## src/rtl/kypd_pkg.sv

```systemverilog
// Shared definitions for the PmodKYPD keypad path: key codes, debounce
// state encoding and the default scan-window length.
package kypd_pkg;

  localparam int SCAN_CYCLES_DEFAULT = 400000;

  localparam logic [3:0] KEY_CLR = 4'hC;
  localparam logic [3:0] KEY_ENT = 4'hE;
  localparam logic [3:0] KEY_BSP = 4'hF;

  typedef enum logic {
    DEB_RELEASED = 1'b0,
    DEB_PRESSED  = 1'b1
  } deb_state_t;

  function automatic logic is_digit(input logic [3:0] code);
    return (code <= 4'd9);
  endfunction

endpackage

```

## src/rtl/kypd_debounce.sv

```systemverilog
// Window-based debouncer for active-low inputs: any low level inside a scan
// window marks that window as pressed; the state flips after enough agreeing windows.
module kypd_debounce
  import kypd_pkg::*;
#(
  parameter int SCAN_CYCLES    = SCAN_CYCLES_DEFAULT,
  parameter int DEBOUNCE_SCANS = 5,
  parameter int WIDTH          = 4
) (
  input  logic             clk,
  input  logic             rst_n,
  input  logic [WIDTH-1:0] row,
  output logic             press
);

  localparam int WIN_W  = (SCAN_CYCLES > 1) ? $clog2(SCAN_CYCLES) : 1;
  localparam int STAB_W = $clog2(DEBOUNCE_SCANS + 1);
  localparam logic [WIN_W-1:0]  WIN_LAST = WIN_W'(SCAN_CYCLES - 1);
  localparam logic [STAB_W-1:0] STAB_MAX = STAB_W'(DEBOUNCE_SCANS);

  logic [WIN_W-1:0]  win_cnt_q, win_cnt_d;
  logic [STAB_W-1:0] stab_cnt_q, stab_cnt_d;
  logic              any_low_q, any_low_d;
  deb_state_t        state_q, state_d;
  logic              win_end;
  logic              sample;

  always_ff @(posedge clk or negedge rst_n) begin
    if (!rst_n) begin
      win_cnt_q  <= '0;
      stab_cnt_q <= '0;
      any_low_q  <= 1'b0;
      state_q    <= DEB_RELEASED;
    end else begin
      win_cnt_q  <= win_cnt_d;
      stab_cnt_q <= stab_cnt_d;
      any_low_q  <= any_low_d;
      state_q    <= state_d;
    end
  end

  // The current cycle's row level is folded into the window-end sample.
  always_comb begin
    win_end   = (win_cnt_q == WIN_LAST);
    sample    = any_low_q | ~&row;
    win_cnt_d = win_end ? '0 : win_cnt_q + WIN_W'(1);
    any_low_d = win_end ? 1'b0 : sample;
  end

  always_comb begin
    state_d    = state_q;
    stab_cnt_d = stab_cnt_q;
    if (win_end) begin
      if (sample != (state_q == DEB_PRESSED)) begin
        if (stab_cnt_q + STAB_W'(1) == STAB_MAX) begin
          state_d    = (state_q == DEB_PRESSED) ? DEB_RELEASED : DEB_PRESSED;
          stab_cnt_d = '0;
        end else begin
          stab_cnt_d = stab_cnt_q + STAB_W'(1);
        end
      end else begin
        stab_cnt_d = '0;
      end
    end
  end

  always_comb begin
    press = win_end && (state_q == DEB_RELEASED) && (state_d == DEB_PRESSED);
  end

endmodule

```

## src/rtl/keypad_entry_buffer.sv

```systemverilog
// Turns debounced keypad presses into single key events and a 4-digit BCD
// entry buffer with clear, backspace and commit.
module keypad_entry_buffer
  import kypd_pkg::*;
#(
  parameter int SCAN_CYCLES    = SCAN_CYCLES_DEFAULT,
  parameter int DEBOUNCE_SCANS = 5
) (
  input  logic        clk,
  input  logic        rst_n,
  input  logic [3:0]  row,
  input  logic [3:0]  key_code,
  output logic        key_valid,
  output logic [3:0]  key_out,
  output logic [15:0] entry,
  output logic [2:0]  digit_cnt,
  output logic        entry_valid,
  output logic [15:0] entry_value,
  output logic        entry_err
);

  logic        press;
  logic        key_valid_q, key_valid_d;
  logic [3:0]  key_out_q, key_out_d;
  logic [15:0] entry_q, entry_d;
  logic [2:0]  digit_cnt_q, digit_cnt_d;
  logic        entry_valid_q, entry_valid_d;
  logic [15:0] entry_value_q, entry_value_d;
  logic        entry_err_q, entry_err_d;

  kypd_debounce #(
    .SCAN_CYCLES   (SCAN_CYCLES),
    .DEBOUNCE_SCANS(DEBOUNCE_SCANS),
    .WIDTH         (4)
  ) u_debounce (
    .clk  (clk),
    .rst_n(rst_n),
    .row  (row),
    .press(press)
  );

  // key_code is only trusted on the press edge; the decoder settled it earlier.
  always_comb begin
    key_valid_d   = 1'b0;
    entry_valid_d = 1'b0;
    entry_err_d   = 1'b0;
    key_out_d     = key_out_q;
    entry_d       = entry_q;
    digit_cnt_d   = digit_cnt_q;
    entry_value_d = entry_value_q;
    if (press) begin
      key_valid_d = 1'b1;
      key_out_d   = key_code;
      if (is_digit(key_code)) begin
        if (digit_cnt_q < 3'd4) begin
          entry_d     = {entry_q[11:0], key_code};
          digit_cnt_d = digit_cnt_q + 3'd1;
        end else begin
          entry_err_d = 1'b1;
        end
      end else begin
        case (key_code)
          KEY_CLR: begin
            entry_d     = '0;
            digit_cnt_d = '0;
          end
          KEY_BSP: begin
            if (digit_cnt_q != 3'd0) begin
              entry_d     = {4'h0, entry_q[15:4]};
              digit_cnt_d = digit_cnt_q - 3'd1;
            end else begin
              entry_err_d = 1'b1;
            end
          end
          KEY_ENT: begin
            if (digit_cnt_q != 3'd0) begin
              entry_value_d = entry_q;
              entry_valid_d = 1'b1;
              entry_d       = '0;
              digit_cnt_d   = '0;
            end else begin
              entry_err_d = 1'b1;
            end
          end
          default: begin
          end
        endcase
      end
    end
  end

  always_ff @(posedge clk or negedge rst_n) begin
    if (!rst_n) begin
      key_valid_q   <= 1'b0;
      key_out_q     <= '0;
      entry_q       <= '0;
      digit_cnt_q   <= '0;
      entry_valid_q <= 1'b0;
      entry_value_q <= '0;
      entry_err_q   <= 1'b0;
    end else begin
      key_valid_q   <= key_valid_d;
      key_out_q     <= key_out_d;
      entry_q       <= entry_d;
      digit_cnt_q   <= digit_cnt_d;
      entry_valid_q <= entry_valid_d;
      entry_value_q <= entry_value_d;
      entry_err_q   <= entry_err_d;
    end
  end

  assign key_valid   = key_valid_q;
  assign key_out     = key_out_q;
  assign entry       = entry_q;
  assign digit_cnt   = digit_cnt_q;
  assign entry_valid = entry_valid_q;
  assign entry_value = entry_value_q;
  assign entry_err   = entry_err_q;

endmodule

```

## config.mk

```make
export PLATFORM = asap7
export DESIGN_NAME = keypad_entry_buffer
export DESIGN_NICKNAME = d
export VERILOG_FILES = /design/src/rtl/kypd_pkg.sv /design/src/rtl/kypd_debounce.sv /design/src/rtl/keypad_entry_buffer.sv
export SDC_FILE = /design/constraint.sdc
export NUM_CORES = 1
export LEC_CHECK = 0
export BUFFER_PORTS_ARGS = -buffer_cell BUFx2_ASAP7_75t_R
export CAP_MARGIN = 20
export CORE_ASPECT_RATIO = 0.6
export CORE_MARGIN = 1.2
export CORE_UTILIZATION = 55
export CORNER = BC
export DETAILED_ROUTE_END_ITERATION = 10
export GPL_ROUTABILITY_DRIVEN = 0
export PLACE_DENSITY = 0.76
export RECOVER_POWER = 50
export SLEW_MARGIN = 20
export SYNTH_ARGS = -nofsm -noshare
export SYNTH_HDL_FRONTEND = slang
export SYNTH_SLANG_ARGS = --single-unit
```

## constraint.sdc

```tcl
# times in ps, capacitances in fF
create_clock -name clk -period 308 [get_ports clk]
set_input_delay 0 -clock clk [delete_from_list [all_inputs] [get_ports clk]]
set_output_delay 0 -clock clk [all_outputs]
set_load 1 [all_outputs]
```

==> key figures, run 1 <==
Clock tree
  • Clk Tree Root Cell: BUFx4
  • Post-CTS setup buffer count: 0
  • Clock Tree Buf Depth: 2
  • Post-CTS Resized: 0
  • Inserted Clock Buffers: 9
  • Clk sink count: 66
  • Reg clk slew, reported paths: 17 ps
  • CTS tree: done
  • Hold-fix buffers, CTS: 11
  • Clock Latency Late Sink: 47 ps
  • Depth of the CTS H-tree: 3

Cells and area
  • Inserted Diodes: 0
  • Share of cells above drive strength 1: 31.74%
  • Synth-to-layout area growth: 19.73%
  • Layout Nets: 465

GRT
  • Pin count of the biggest net entering global routing: 67
  • First-pass GRT wire length: 1.585 mm
  • Number of global-route vias before repair: 3119
  • Tot GR Track Use: 8.669%
  • Congestion Overflow GR: 0

Pwr
  • NetSw: 180.7 µW
  • Gate power share: 14.3%
  • Sequential power share: 40.9%
  • Clock power share: 44.9%
  • Pint: 373.7 µW
  • PD cells: 9465 nW/µm²
  • Pleak: 0.02775 µW
  • Switching portion of total power: 32.60%
  • Peak VDD IR: 2.948 mV

Timing
  • Period utilisation layout: 91.17%
  • Unrepaired setup endpoints after global routing: no
  • FMAX: 3561 MHz
  • Final hold viol count: 0
  • Setup Skew: 3.215 ps
  • Period minus WS final: 280.8 ps
  • TNS Setup: 0 ps
  • Slew HR: 30.19%
  • Post-route setup slack: 27.19 ps
  • Worst-Margin Slew: 223.4 ps
  • Final Max Tran Viols: 0
  • # setup viols final: 0

Logic synthesis
  • Synthesized cell area: 48.93 µm²
  • Top-area cell type share of the netlist area: 51.13%
  • Most frequent cell after synthesis: DFFASRHQNx1
  • Commonest cells post-synth: DFFASRHQNx1, INVx1, OA21x2
  • Most used DFF post-synth: DFFASRHQNx1
  • Post-synth ARST share: 100.0%
  • Ys Warns: 1
  • Synth top area cells: DFFASRHQNx1, OA21x2, INVx1, OR3x1, OR4x1
  • Post-Synthesis Cells: 330
  • Netlist cell types: 31
  • Synthesized area per cell: 0.1483 µm²
  • Synthesized flop and latch total: 66
  • Sequential area share after synthesis: 51.13%
  • Cell taking the most area after synthesis: DFFASRHQNx1

Worst setup path
  • Startpoint types: register
  • CP Data Arrival Time: 314 ps
  • Critical path type: reg -> reg
  • CP Capture Type: register
  • Worst reg2reg startpoint: u_debounce.win_cnt_q[0]$_DFF_PN0_
  • Crit path max fanout: 17
  • Worst r2r path cells: 6
  • CP required: 341 ps
  • FF-to-FF End: entry_value[5]$_DFFE_PN0P_
  • R2r setup slk: 27 ps

Floorplan
  • I/O pins: 52
  • Initial core utilization: 57.62%
  • CORE AREA: 84.91 µm²
  • Die width: 14.58 µm
  • Core Rows: 26
  • Die H: 9.706 µm
  • Die ar.: 141.5 µm²

Route
  • # DRC: 0
  • Routed len/inst: 1.932 µm
  • Via density: 7.039
  • Routed via count: 3604
  • Starting DRT DRC Count: 129
  • Remaining antenna violation count: 0
  • Total wire length: 989 µm
  • Pre-Repair DR Iteration Count: 4

Placement
  • Worst slack at placement: 32.79 ps
  • Final HPWL DP: 714.7 µm
  • Port Buffer Count: 51

Run
  • Maximum Capacitance Violations: 0

Worst hold path
  • Hold Crit Class: in -> async

Outcome
  • Status: completed
==> power by group through the flow <==
| stage | Combinational, µW | Clock (µW) | Sequential [µW] |
|---|---|---|---|
| 2_1_floorplan | 53.5 | 0 | 229 |
| 3_3_place_gp | 75.2 | 0 | 232 |
| 3_5_place_dp | 75.7 | 0 | 232 |
| 4_1_cts | 78.4 | 250 | 227 |
| 5_1_grt | 83.7 | 261 | 227 |
| 6_report | 79.1 | 249 | 227 |
==> state kept, by name (all words and copies together) (netlist names), 3 cells and up <==
name and count:
u_debounce.win_cnt_q 19, digit_cnt 3, u_debounce.stab_cnt_q 3, key_out 4
entry_value 16, entry 16
==> layout make-up <==
type                            instances  area (µm²)
Clock buffer                           11       1.385
Clock inverter                          5      0.4228
Fill cell                             450       26.33
Inverter                               56       2.449
Multi-Input combinational cell        187       19.73
Sequential cell                        66       25.02
Tap cell                               52       1.516
Tie cell                               66       2.887
Timing Repair Buffer                   69       5.176
==> cells by family (layout without fill, tap and decap cells) <==
family	after synthesis	count (layout)	share of synthesized area (%)
and+or+nand+nor	101	101	19.99
AOI/OAI and AO/OA	76	76	17.04
buffers and inverters	76	141	8.462
DFF	66	66	51.13
xor gates and xnor gates	10	10	3.278
other	1	66	0.08939
==> worst max-delay path: stages, from the launching register on <==
cell         delay [ps]
DFFASRHQNx1          55
OR5x1                39
OR4x1                36
OR5x1                45
BUFx3                32
NOR2x2               30
OA21x2               24
==> routing by layer <==
layer	track usage [%]	vias up	routed length (µm)
M3	14.19	308	420
M2	22.80	1937	373
M6	0	0	0
M7	0	-	0
M4	3.716	39	165
M5	2.348	0	30
M1	-	1320	-
==> placed cells by master (no fill, tap or decap), drive strengths merged <==
| cell type | n |
|---|---|
| NAND2 | 6 |
| AO221 | 2 |
| OR3 | 25 |
| XNOR2 | 2 |
| NAND3 | 1 |
| OAI21 | 15 |
| AO21 | 9 |
| AOI21 | 4 |
| NOR2 | 9 |
| AND2 | 10 |
| AND4 | 3 |
| INV | 61 |
| AND5 | 2 |
| BUF | 80 |
| TIEHI | 66 |
| AO32 | 11 |
| DFFASRHQN | 66 |
| OA31 | 1 |
| AO22 | 1 |
| AOI22 | 1 |
| OR5 | 10 |
| XOR2 | 8 |
| OR4 | 19 |
| AND3 | 7 |
| NOR3 | 2 |
| OA21 | 32 |
| OR2 | 7 |
==> worst max-delay path by stage <==
stage                                 end  slack, ps                         startpoint  depth (start not counted)
3_5_place_dp   entry_value[5]$_DFFE_PN0P_         33  u_debounce.win_cnt_q[0]$_DFF_PN0_                          6
4_1_cts              entry[3]$_DFFE_PN0P_         28  u_debounce.win_cnt_q[0]$_DFF_PN0_                          7
2_1_floorplan       entry[12]$_DFFE_PN0P_         41  u_debounce.win_cnt_q[0]$_DFF_PN0_                          8
6_report       entry_value[5]$_DFFE_PN0P_         27  u_debounce.win_cnt_q[0]$_DFF_PN0_                          6
5_1_grt        entry_value[8]$_DFFE_PN0P_         18  u_debounce.win_cnt_q[0]$_DFF_PN0_                          6
3_3_place_gp   entry_value[5]$_DFFE_PN0P_         36  u_debounce.win_cnt_q[0]$_DFF_PN0_                          6
==> through the flow <==
stage	cells	area, µm²	hold slack, ps	total power [µW]	util (%)
floorplan	395	51.77	-16.90	282.7	-
global placement	484	55.90	24.66	307.3	65.83
detailed placement	484	55.90	25.39	308.0	65.83
CTS	511	58.51	0.1230	555.1	68.90
global route	512	58.58	6.369	571.7	68.99
finish	512	58.58	5.890	554.5	68.99
(Power assumes the default switching activity.)
==> run 2, diff against run 1 <==
--- a/config.mk
+++ b/config.mk
@@ -13,7 +13,7 @@
 export CORNER = BC
 export DETAILED_ROUTE_END_ITERATION = 10
 export GPL_ROUTABILITY_DRIVEN = 0
-export PLACE_DENSITY = 0.76
+export PLACE_DENSITY = 0.82
 export RECOVER_POWER = 50
 export SLEW_MARGIN = 20
 export SYNTH_ARGS = -nofsm -noshare
==> run 2 against run 1 <==
Maximum frequency is 2.8% lower. Die area stayed put. Final area decreased by 0.55%. Setup slack got worse by 8.1 ps. First-iteration DRC count grew 14%.
==> key figures, run 2 (synthesis results as in run 1) <==
Floorplan
  • Core Rows: 26 (unchanged)
  • Die ar.: 141.5 µm² (unchanged)
  • Initial core utilization: 57.62% (unchanged)
  • Die H: 9.706 µm (unchanged)
  • I/O pins: 52 (unchanged)
  • Die width: 14.58 µm (unchanged)
  • CORE AREA: 84.91 µm² (unchanged)

Clock tree
  • Clock Latency Late Sink: 47 ps (about the same)
  • Reg clk slew, reported paths: 18 ps (about the same)
  • Post-CTS setup buffer count: 0 (unchanged)
  • Clk sink count: 66 (unchanged)
  • Clock Tree Buf Depth: 2 (unchanged)
  • Clk Tree Root Cell: BUFx4
  • Depth of the CTS H-tree: 3 (unchanged)
  • Inserted Clock Buffers: 9 (unchanged)
  • CTS tree: done
  • Post-CTS Resized: 0 (unchanged)

Timing
  • Final Max Tran Viols: 0 (unchanged)
  • FMAX: 3461 MHz (-2.8%)
  • Unrepaired setup endpoints after global routing: no
  • Worst-Margin Slew: 213.7 ps (-9.684 ps)
  • # setup viols final: 0 (unchanged)
  • TNS Setup: 0 ps (unchanged)
  • Slew HR: 33.22% (+3.0 points)
  • Setup Skew: 2.886 ps (-0.3289 ps)
  • Final hold viol count: 0 (unchanged)
  • Period minus WS final: 288.9 ps (+8.109 ps)
  • Period utilisation layout: 93.81% (+2.6 points)

Cells and area
  • Final design utilization: 68.61% (-0.38 points)
  • FF/Latch Area: 25.02 µm² (unchanged)
  • Share of cells above drive strength 1: 31.59% (-0.15 points)
  • Fillers: 470 (+4.4%)
  • Footprint of the multi-input gates: 19.73 µm² (unchanged)
  • Commonest non-fill, non-tap cells in the layout: DFFASRHQNx1, TIEHIx1, BUFx2, INVx1, OA21x2
  • Reg with most FFs: u_debounce.win_cnt_q
  • Synth-to-layout area growth: 19.07%
  • Design Area, Final: 58.26 µm² (-0.55%)
  • Layout Nets: 464 (-0.22%)
  • Inserted Diodes: 0 (unchanged)
  • Largest register FFs: 19 (unchanged)

Worst setup path
  • CP required: 342 ps (about the same)
  • CP Capture Type: register
  • Critical path type: reg -> reg
  • Startpoint types: register
  • CP Data Arrival Time: 322 ps (+9 ps)
  • Crit path max fanout: 38 (+21)

Route
  • Total wire length: 1.010 mm (+2.1%)
  • Starting DRT DRC Count: 147 (+14%)
  • Via density: 7.059 (+0.28%)
  • Routed via count: 3607 (+0.083%)
  • Pre-Repair DR Iteration Count: 3 (-1)
  • # DRC: 0 (unchanged)
  • Routed len/inst: 1.977 µm (+2.3%)
  • Remaining antenna violation count: 0 (unchanged)

Pwr
  • PD cells: 9189 nW/µm² (-2.9%)
  • Gate power share: 14.8% (+0.5 points)
  • Sequential power share: 42.3% (+1.4 points)
  • Peak VDD IR: 2.678 mV (-9.2%)
  • Pint: 353.3 µW (-5.5%)
  • NetSw: 182.1 µW (+0.75%)
  • Switching portion of total power: 34.01% (+1.4 points)
  • Clock power share: 42.9% (-2.0 points)
  • Pleak: 0.02729 µW (-1.6%)

GRT
  • Tot GR Track Use: 8.909% (+0.24 points)
  • Pin count of the biggest net entering global routing: 67 (unchanged)
  • Congestion Overflow GR: 0 (unchanged)
  • Number of global-route vias before repair: 3205 (+2.8%)
  • First-pass GRT wire length: 1.609 mm (+1.5%)

Outcome
  • Status: completed

Placement
  • Placed inst area: 55.75 µm² (-0.26%)
  • Port Buffer Count: 51 (unchanged)
  • Final HPWL DP: 729.3 µm (+2.0%)

Worst hold path
  • Hold Crit Class: in -> reg

Run
  • Maximum Capacitance Violations: 0 (unchanged)
run 2: cell types whose count changed in the layout (fill, tap and decap cells not counted), sizes merged:
cell / previous run / this run
BUF: 80 / 78
INV: 61 / 62
run 2: through the flow:
step | power [µW] | hold WS (ps) | worst slack, ps | std cells
after global placement | 306.8 | 26.06 | 31.44 | 483
final | 535.4 | 6.183 | 19.08 | 511
after floorplan | 282.7 | -16.90 | 40.67 | 395
after global routing | 552.8 | 6.000 | 12.67 | 511
after CTS | 535.9 | 0.2959 | 24.47 | 510
after detailed placement | 308.1 | 26.68 | 27.63 | 483
run 2: power groups by stage:
stage,clock [µW],sequential [µW],combinational [µW]
floorplan,0,229,53.5
global placement,0,232,74.8
detailed placement,0,232,75.7
CTS,231,227,78.6
global route,242,227,84.1
finish,229,227,79.3
run 2: metal layers:
| layer | part of all wire [%] | up-vias | global-route usage [%] | wire length (µm) |
|---|---|---|---|---|
| M6 | 0 | 0 | 0 | 0 |
| M5 | 2.2 | 0 | 1.913 | 22 |
| M7 | 0 | - | 0 | 0 |
| M1 | - | 1318 | - | - |
| M2 | 37 | 1950 | 22.49 | 375 |
| M3 | 45 | 308 | 15.20 | 451 |
| M4 | 16 | 31 | 4.498 | 161 |
run 2: worst max-delay path, stage by stage (launching register included):
cell and delay [ps]:
DFFASRHQNx1 56, OR5x1 39, OR4x1 36, OR5x1 36, BUFx3 38, NOR2x2 38
OA21x2 24
run 2: final cells by class:
cell class	instances	share of cell area [%]
clock buffers	10	1.977
well taps	52	2.603
repair buffers	68	8.634
multi-input cells	187	33.86
clock inverters	6	0.8258
flip-flops and latches	66	42.94
inverters	56	4.204
tie cells	66	4.955
run 2: worst paths after layout:
| check | start | end | slack [ps] | cells after the start |
|---|---|---|---|---|
| worst max-delay path | u_debounce.win_cnt_q[0]$_DFF_PN0_ | entry_value[13]$_DFFE_PN0P_ | 19 | 6 |
| worst min-delay path | key_code[2] | key_out[2]$_DFFE_PN0P_ | 6 | 5 |
| worst max register to register | u_debounce.win_cnt_q[0]$_DFF_PN0_ | entry_value[13]$_DFFE_PN0P_ | 19 | 6 |
| worst min register to register | entry[12]$_DFFE_PN0P_ | entry[12]$_DFFE_PN0P_ | 38 | 1 |
| max in group asynchronous | rst_n | digit_cnt[2]$_DFFE_PN0P_ | 259 | 2 |
| min in group asynchronous | rst_n | u_debounce.any_low_q$_DFF_PN0_ | 8 | 2 |
run 2: what timing repair did:
item / CTS / global route
setup endpoints to repair: 0 / 0
hold buffers: 11 / 1
hold endpoints to repair: 11 / 6
==> run 3, diff against run 2 <==
--- a/config.mk
+++ b/config.mk
@@ -12,10 +12,11 @@
 export CORE_UTILIZATION = 55
 export CORNER = BC
 export DETAILED_ROUTE_END_ITERATION = 10
-export GPL_ROUTABILITY_DRIVEN = 0
 export PLACE_DENSITY = 0.82
 export RECOVER_POWER = 50
 export SLEW_MARGIN = 20
 export SYNTH_ARGS = -nofsm -noshare
 export SYNTH_HDL_FRONTEND = slang
+export SYNTH_HIERARCHICAL = 1
+export SYNTH_MINIMUM_KEEP_SIZE = 0
 export SYNTH_SLANG_ARGS = --single-unit
==> run 3 against run 2 <==
The run now ends with negative hold slack unresolved. Die area shrank 2.2%. Area after synthesis shrank 2.8%. Global-route usage shrank 0.76 points. Utilization grew 0.53 points. Via count shrank 6.2%. Power shrank 16%. Hold slack lost 18 ps. Clock skew grew 0.27 ps. Sequential share of layout area grew 0.25 points.
==> key figures, run 3 <==
Floorplan
  • Initial core utilization: 56.75% (-0.87 points)
  • I/O pins: 52 (unchanged)
  • Die ar.: 138.3 µm² (-2.2%)
  • CORE AREA: 83.78 µm² (-1.3%)
  • Core Rows: 26 (unchanged)
  • Die H: 9.602 µm (-1.1%)
  • Die width: 14.40 µm (-1.2%)

Cells and area
  • Final design utilization: 69.14% (+0.53 points)
  • Largest register FFs: 19 (unchanged)
  • Inserted Diodes: 0 (unchanged)
  • Synth-to-layout area growth: 21.83%
  • Share of cells above drive strength 1: 36.26% (+4.7 points)
  • Commonest non-fill, non-tap cells in the layout: DFFASRHQNx1, TIEHIx1, INVx1, BUFx2, OA21x2
  • Layout Nets: 460 (-0.86%)
  • Reg with most FFs: u_debounce/win_cnt_q

Logic synthesis
  • Post-synth ARST share: 100.0% (unchanged)
  • Cell taking the most area after synthesis: DFFASRHQNx1
  • Netlist cell types: 37 (+19%)
  • Ys Warns: 33 (+32)
  • Synthesized area per cell: 0.1486 µm² (+0.21%)
  • Synth top area cells: DFFASRHQNx1, OA21x2, INVx1, NAND2x1, AO21x1
  • Most used DFF post-synth: DFFASRHQNx1
  • Post-Synthesis Cells: 320 (-3.0%)
  • Synthesized cell area: 47.55 µm² (-2.8%)
  • Synthesized flop and latch total: 66 (unchanged)
  • Sequential area share after synthesis: 52.62% (+1.5 points)
  • Commonest cells post-synth: DFFASRHQNx1, INVx1, OA21x2
  • Top-area cell type share of the netlist area: 52.62% (+1.5 points)
  • Most frequent cell after synthesis: DFFASRHQNx1

GRT
  • Tot GR Track Use: 8.152% (-0.76 points)
  • Pin count of the biggest net entering global routing: 67 (unchanged)
  • First-pass GRT wire length: 1.410 mm (-12%)
  • Congestion Overflow GR: 0 (unchanged)
  • Number of global-route vias before repair: 2878 (-10%)

Timing
  • Worst-Margin Slew: 262.3 ps (+48.57 ps)
  • Final Max Tran Viols: 0 (unchanged)
  • Slew HR: 18.04% (-15 points)
  • FMAX: 3364 MHz (-2.8%)
  • Unrepaired setup endpoints after global routing: no
  • Period minus WS final: 297.2 ps (+8.321 ps)
  • Period utilisation layout: 96.51% (+2.7 points)
  • TNS Setup: 0 ps (unchanged)
  • WHS: -11.66 ps (-17.84 ps)
  • # setup viols final: 0 (unchanged)
  • Final hold viol count: 8 (+8)
  • Setup Skew: 3.154 ps (+0.2679 ps)

Placement
  • Port Buffer Count: 51 (unchanged)
  • Final HPWL DP: 631.3 µm (-13%)
  • GPL Wtd Cong: 0.5907

Clock tree
  • Reg clk slew, reported paths: 17 ps (about the same)
  • CTS tree: done
  • Clk Tree Root Cell: BUFx4
  • Post-CTS setup buffer count: 0 (unchanged)
  • Inserted Clock Buffers: 9 (unchanged)
  • Depth of the CTS H-tree: 3 (unchanged)
  • Clock Tree Buf Depth: 2 (unchanged)
  • Clock Latency Late Sink: 48 ps (about the same)
  • Clk sink count: 66 (unchanged)

Route
  • Pre-Repair DR Iteration Count: 4 (+1)
  • Routed via count: 3385 (-6.2%)
  • Via density: 6.677 (-5.4%)
  • Starting DRT DRC Count: 92 (-37%)
  • Remaining antenna violation count: 0 (unchanged)
  • Routed len/inst: 1.753 µm (-11%)
  • Total wire length: 889 µm (-12%)
  • # DRC: 0 (unchanged)

Worst setup path
  • Worst r2r path cells: 9 (+3)
  • Worst Setup SP: u_debounce/win_cnt_q[2]$_DFF_PN0_
  • Crit path max fanout: 21 (-45%)
  • Crit path capture: digit_cnt[1]$_DFFE_PN0P_
  • FF-to-FF End: digit_cnt[1]$_DFFE_PN0P_
  • CP Capture Type: register
  • CP required: 341 ps (about the same)
  • Critical path type: reg -> reg
  • Worst reg2reg startpoint: u_debounce/win_cnt_q[2]$_DFF_PN0_
  • Startpoint types: register
  • R2r setup slk: 11 ps (-8 ps)
  • CP Data Arrival Time: 331 ps (+8 ps)

Run
  • Maximum Capacitance Violations: 0 (unchanged)

Outcome
  • Violated checks: negative hold slack
  • Status: complete, but fails checks

Pwr
  • Clock power share: 54.1% (+11 points)
  • Pleak: 0.03064 µW (+12%)
  • Gate power share: 6.1% (-8.7 points)
  • NetSw: 148.4 µW (-19%)
  • Sequential power share: 39.8% (-2.5 points)
  • Total power: 450.4 µW (-16%)
  • Pint: 302.0 µW (-15%)
  • Peak VDD IR: 2.823 mV (+5.4%)
  • Switching portion of total power: 32.94% (-1.1 points)
  • PD cells: 7775 nW/µm² (-15%)

Worst hold path
  • Hold Crit Class: in -> async
-- run 3: cell types whose count changed after synthesis, sizes merged, moves of 6 or more --
cell,before,now
AO32,11,2
AND2,10,17
BUF,20,12
OAI21,15,5
OR4,19,11
AO21,9,21
OR3,25,8
NOR2,9,3
AO221,2,9
NAND2,6,23
INV,56,63
OR5,10,3
-- run 3: final cells by class --
class | count | area [µm²]
fill | 441 | 25.85
sequential | 66 | 25.02
multi-input combinational | 177 | 18.94
timing repair buffer | 67 | 5.030
tie | 66 | 2.887
inverter | 63 | 2.770
tap | 52 | 1.516
clock buffer | 11 | 1.327
clock inverter | 5 | 0.4374
-- run 3: cell families after synthesis --
family / synth area share (%)
other: 0.1840
xor gates and xnor gates: 4.079
and+or+nand+nor: 17.42
DFF: 52.62
buffers and inverters: 8.004
AOI/OAI and AO/OA: 17.69
-- run 3: how the worst min path moves through the flow --
stage | to | slack, ps | cells after the start
2_1_floorplan | digit_cnt[0]$_DFFE_PN0P_ | -17 | 0
3_3_place_gp | entry[3]$_DFFE_PN0P_ | 33 | 3
3_5_place_dp | entry[3]$_DFFE_PN0P_ | 33 | 3
4_1_cts | entry[1]$_DFFE_PN0P_ | 2 | 4
5_1_grt | entry[1]$_DFFE_PN0P_ | 2 | 4
6_report | u_debounce/win_cnt_q[16]$_DFF_PN0_ | -12 | 2
-- run 3: critical path: stages, from the launching register on --
cell and delay [ps]:
DFFASRHQNx1 50, OR5x1 38, OR3x1 31, NOR3x2 12
AND5x2 36, INVx1 18, OR4x1 32, BUFx3 27
NAND2x1 12, AND4x2 26
-- run 3: power groups by stage --
stage | logic, µW | clock network [µW] | registers [µW]
finish | 27.3 | 244 | 179
global route | 29.1 | 257 | 179
CTS | 26.9 | 246 | 180
detailed placement | 24.4 | 0 | 185
global placement | 24.2 | 0 | 185
floorplan | 15.2 | 0 | 185
-- run 3: routing by layer --
metal  wire length, µm  vias up  GRT usage, %
M5                  34        0         3.052
M7                   0        -             0
M4                 111       46         3.200
M2                 351     1829         19.83
M3                 391      262         14.13
M6                   0        0             0
M1                   -     1248             -
-- run 3: through the flow --
step                      cell area [µm²]  cells  setup WS (ps)
after global placement              55.52    482          20.64
after global routing                57.93    507          3.469
after floorplan                     50.65    384          2.898
after CTS                           57.94    507          12.65
final                               57.93    507          10.76
after detailed placement            55.52    482          16.36
-- run 3: timing repair --
action | 4_1_cts | 5_1_grt
hold endpoints to repair | 11 | 0
gates resized for setup | 0 | 0
hold buffers | 9 | 0
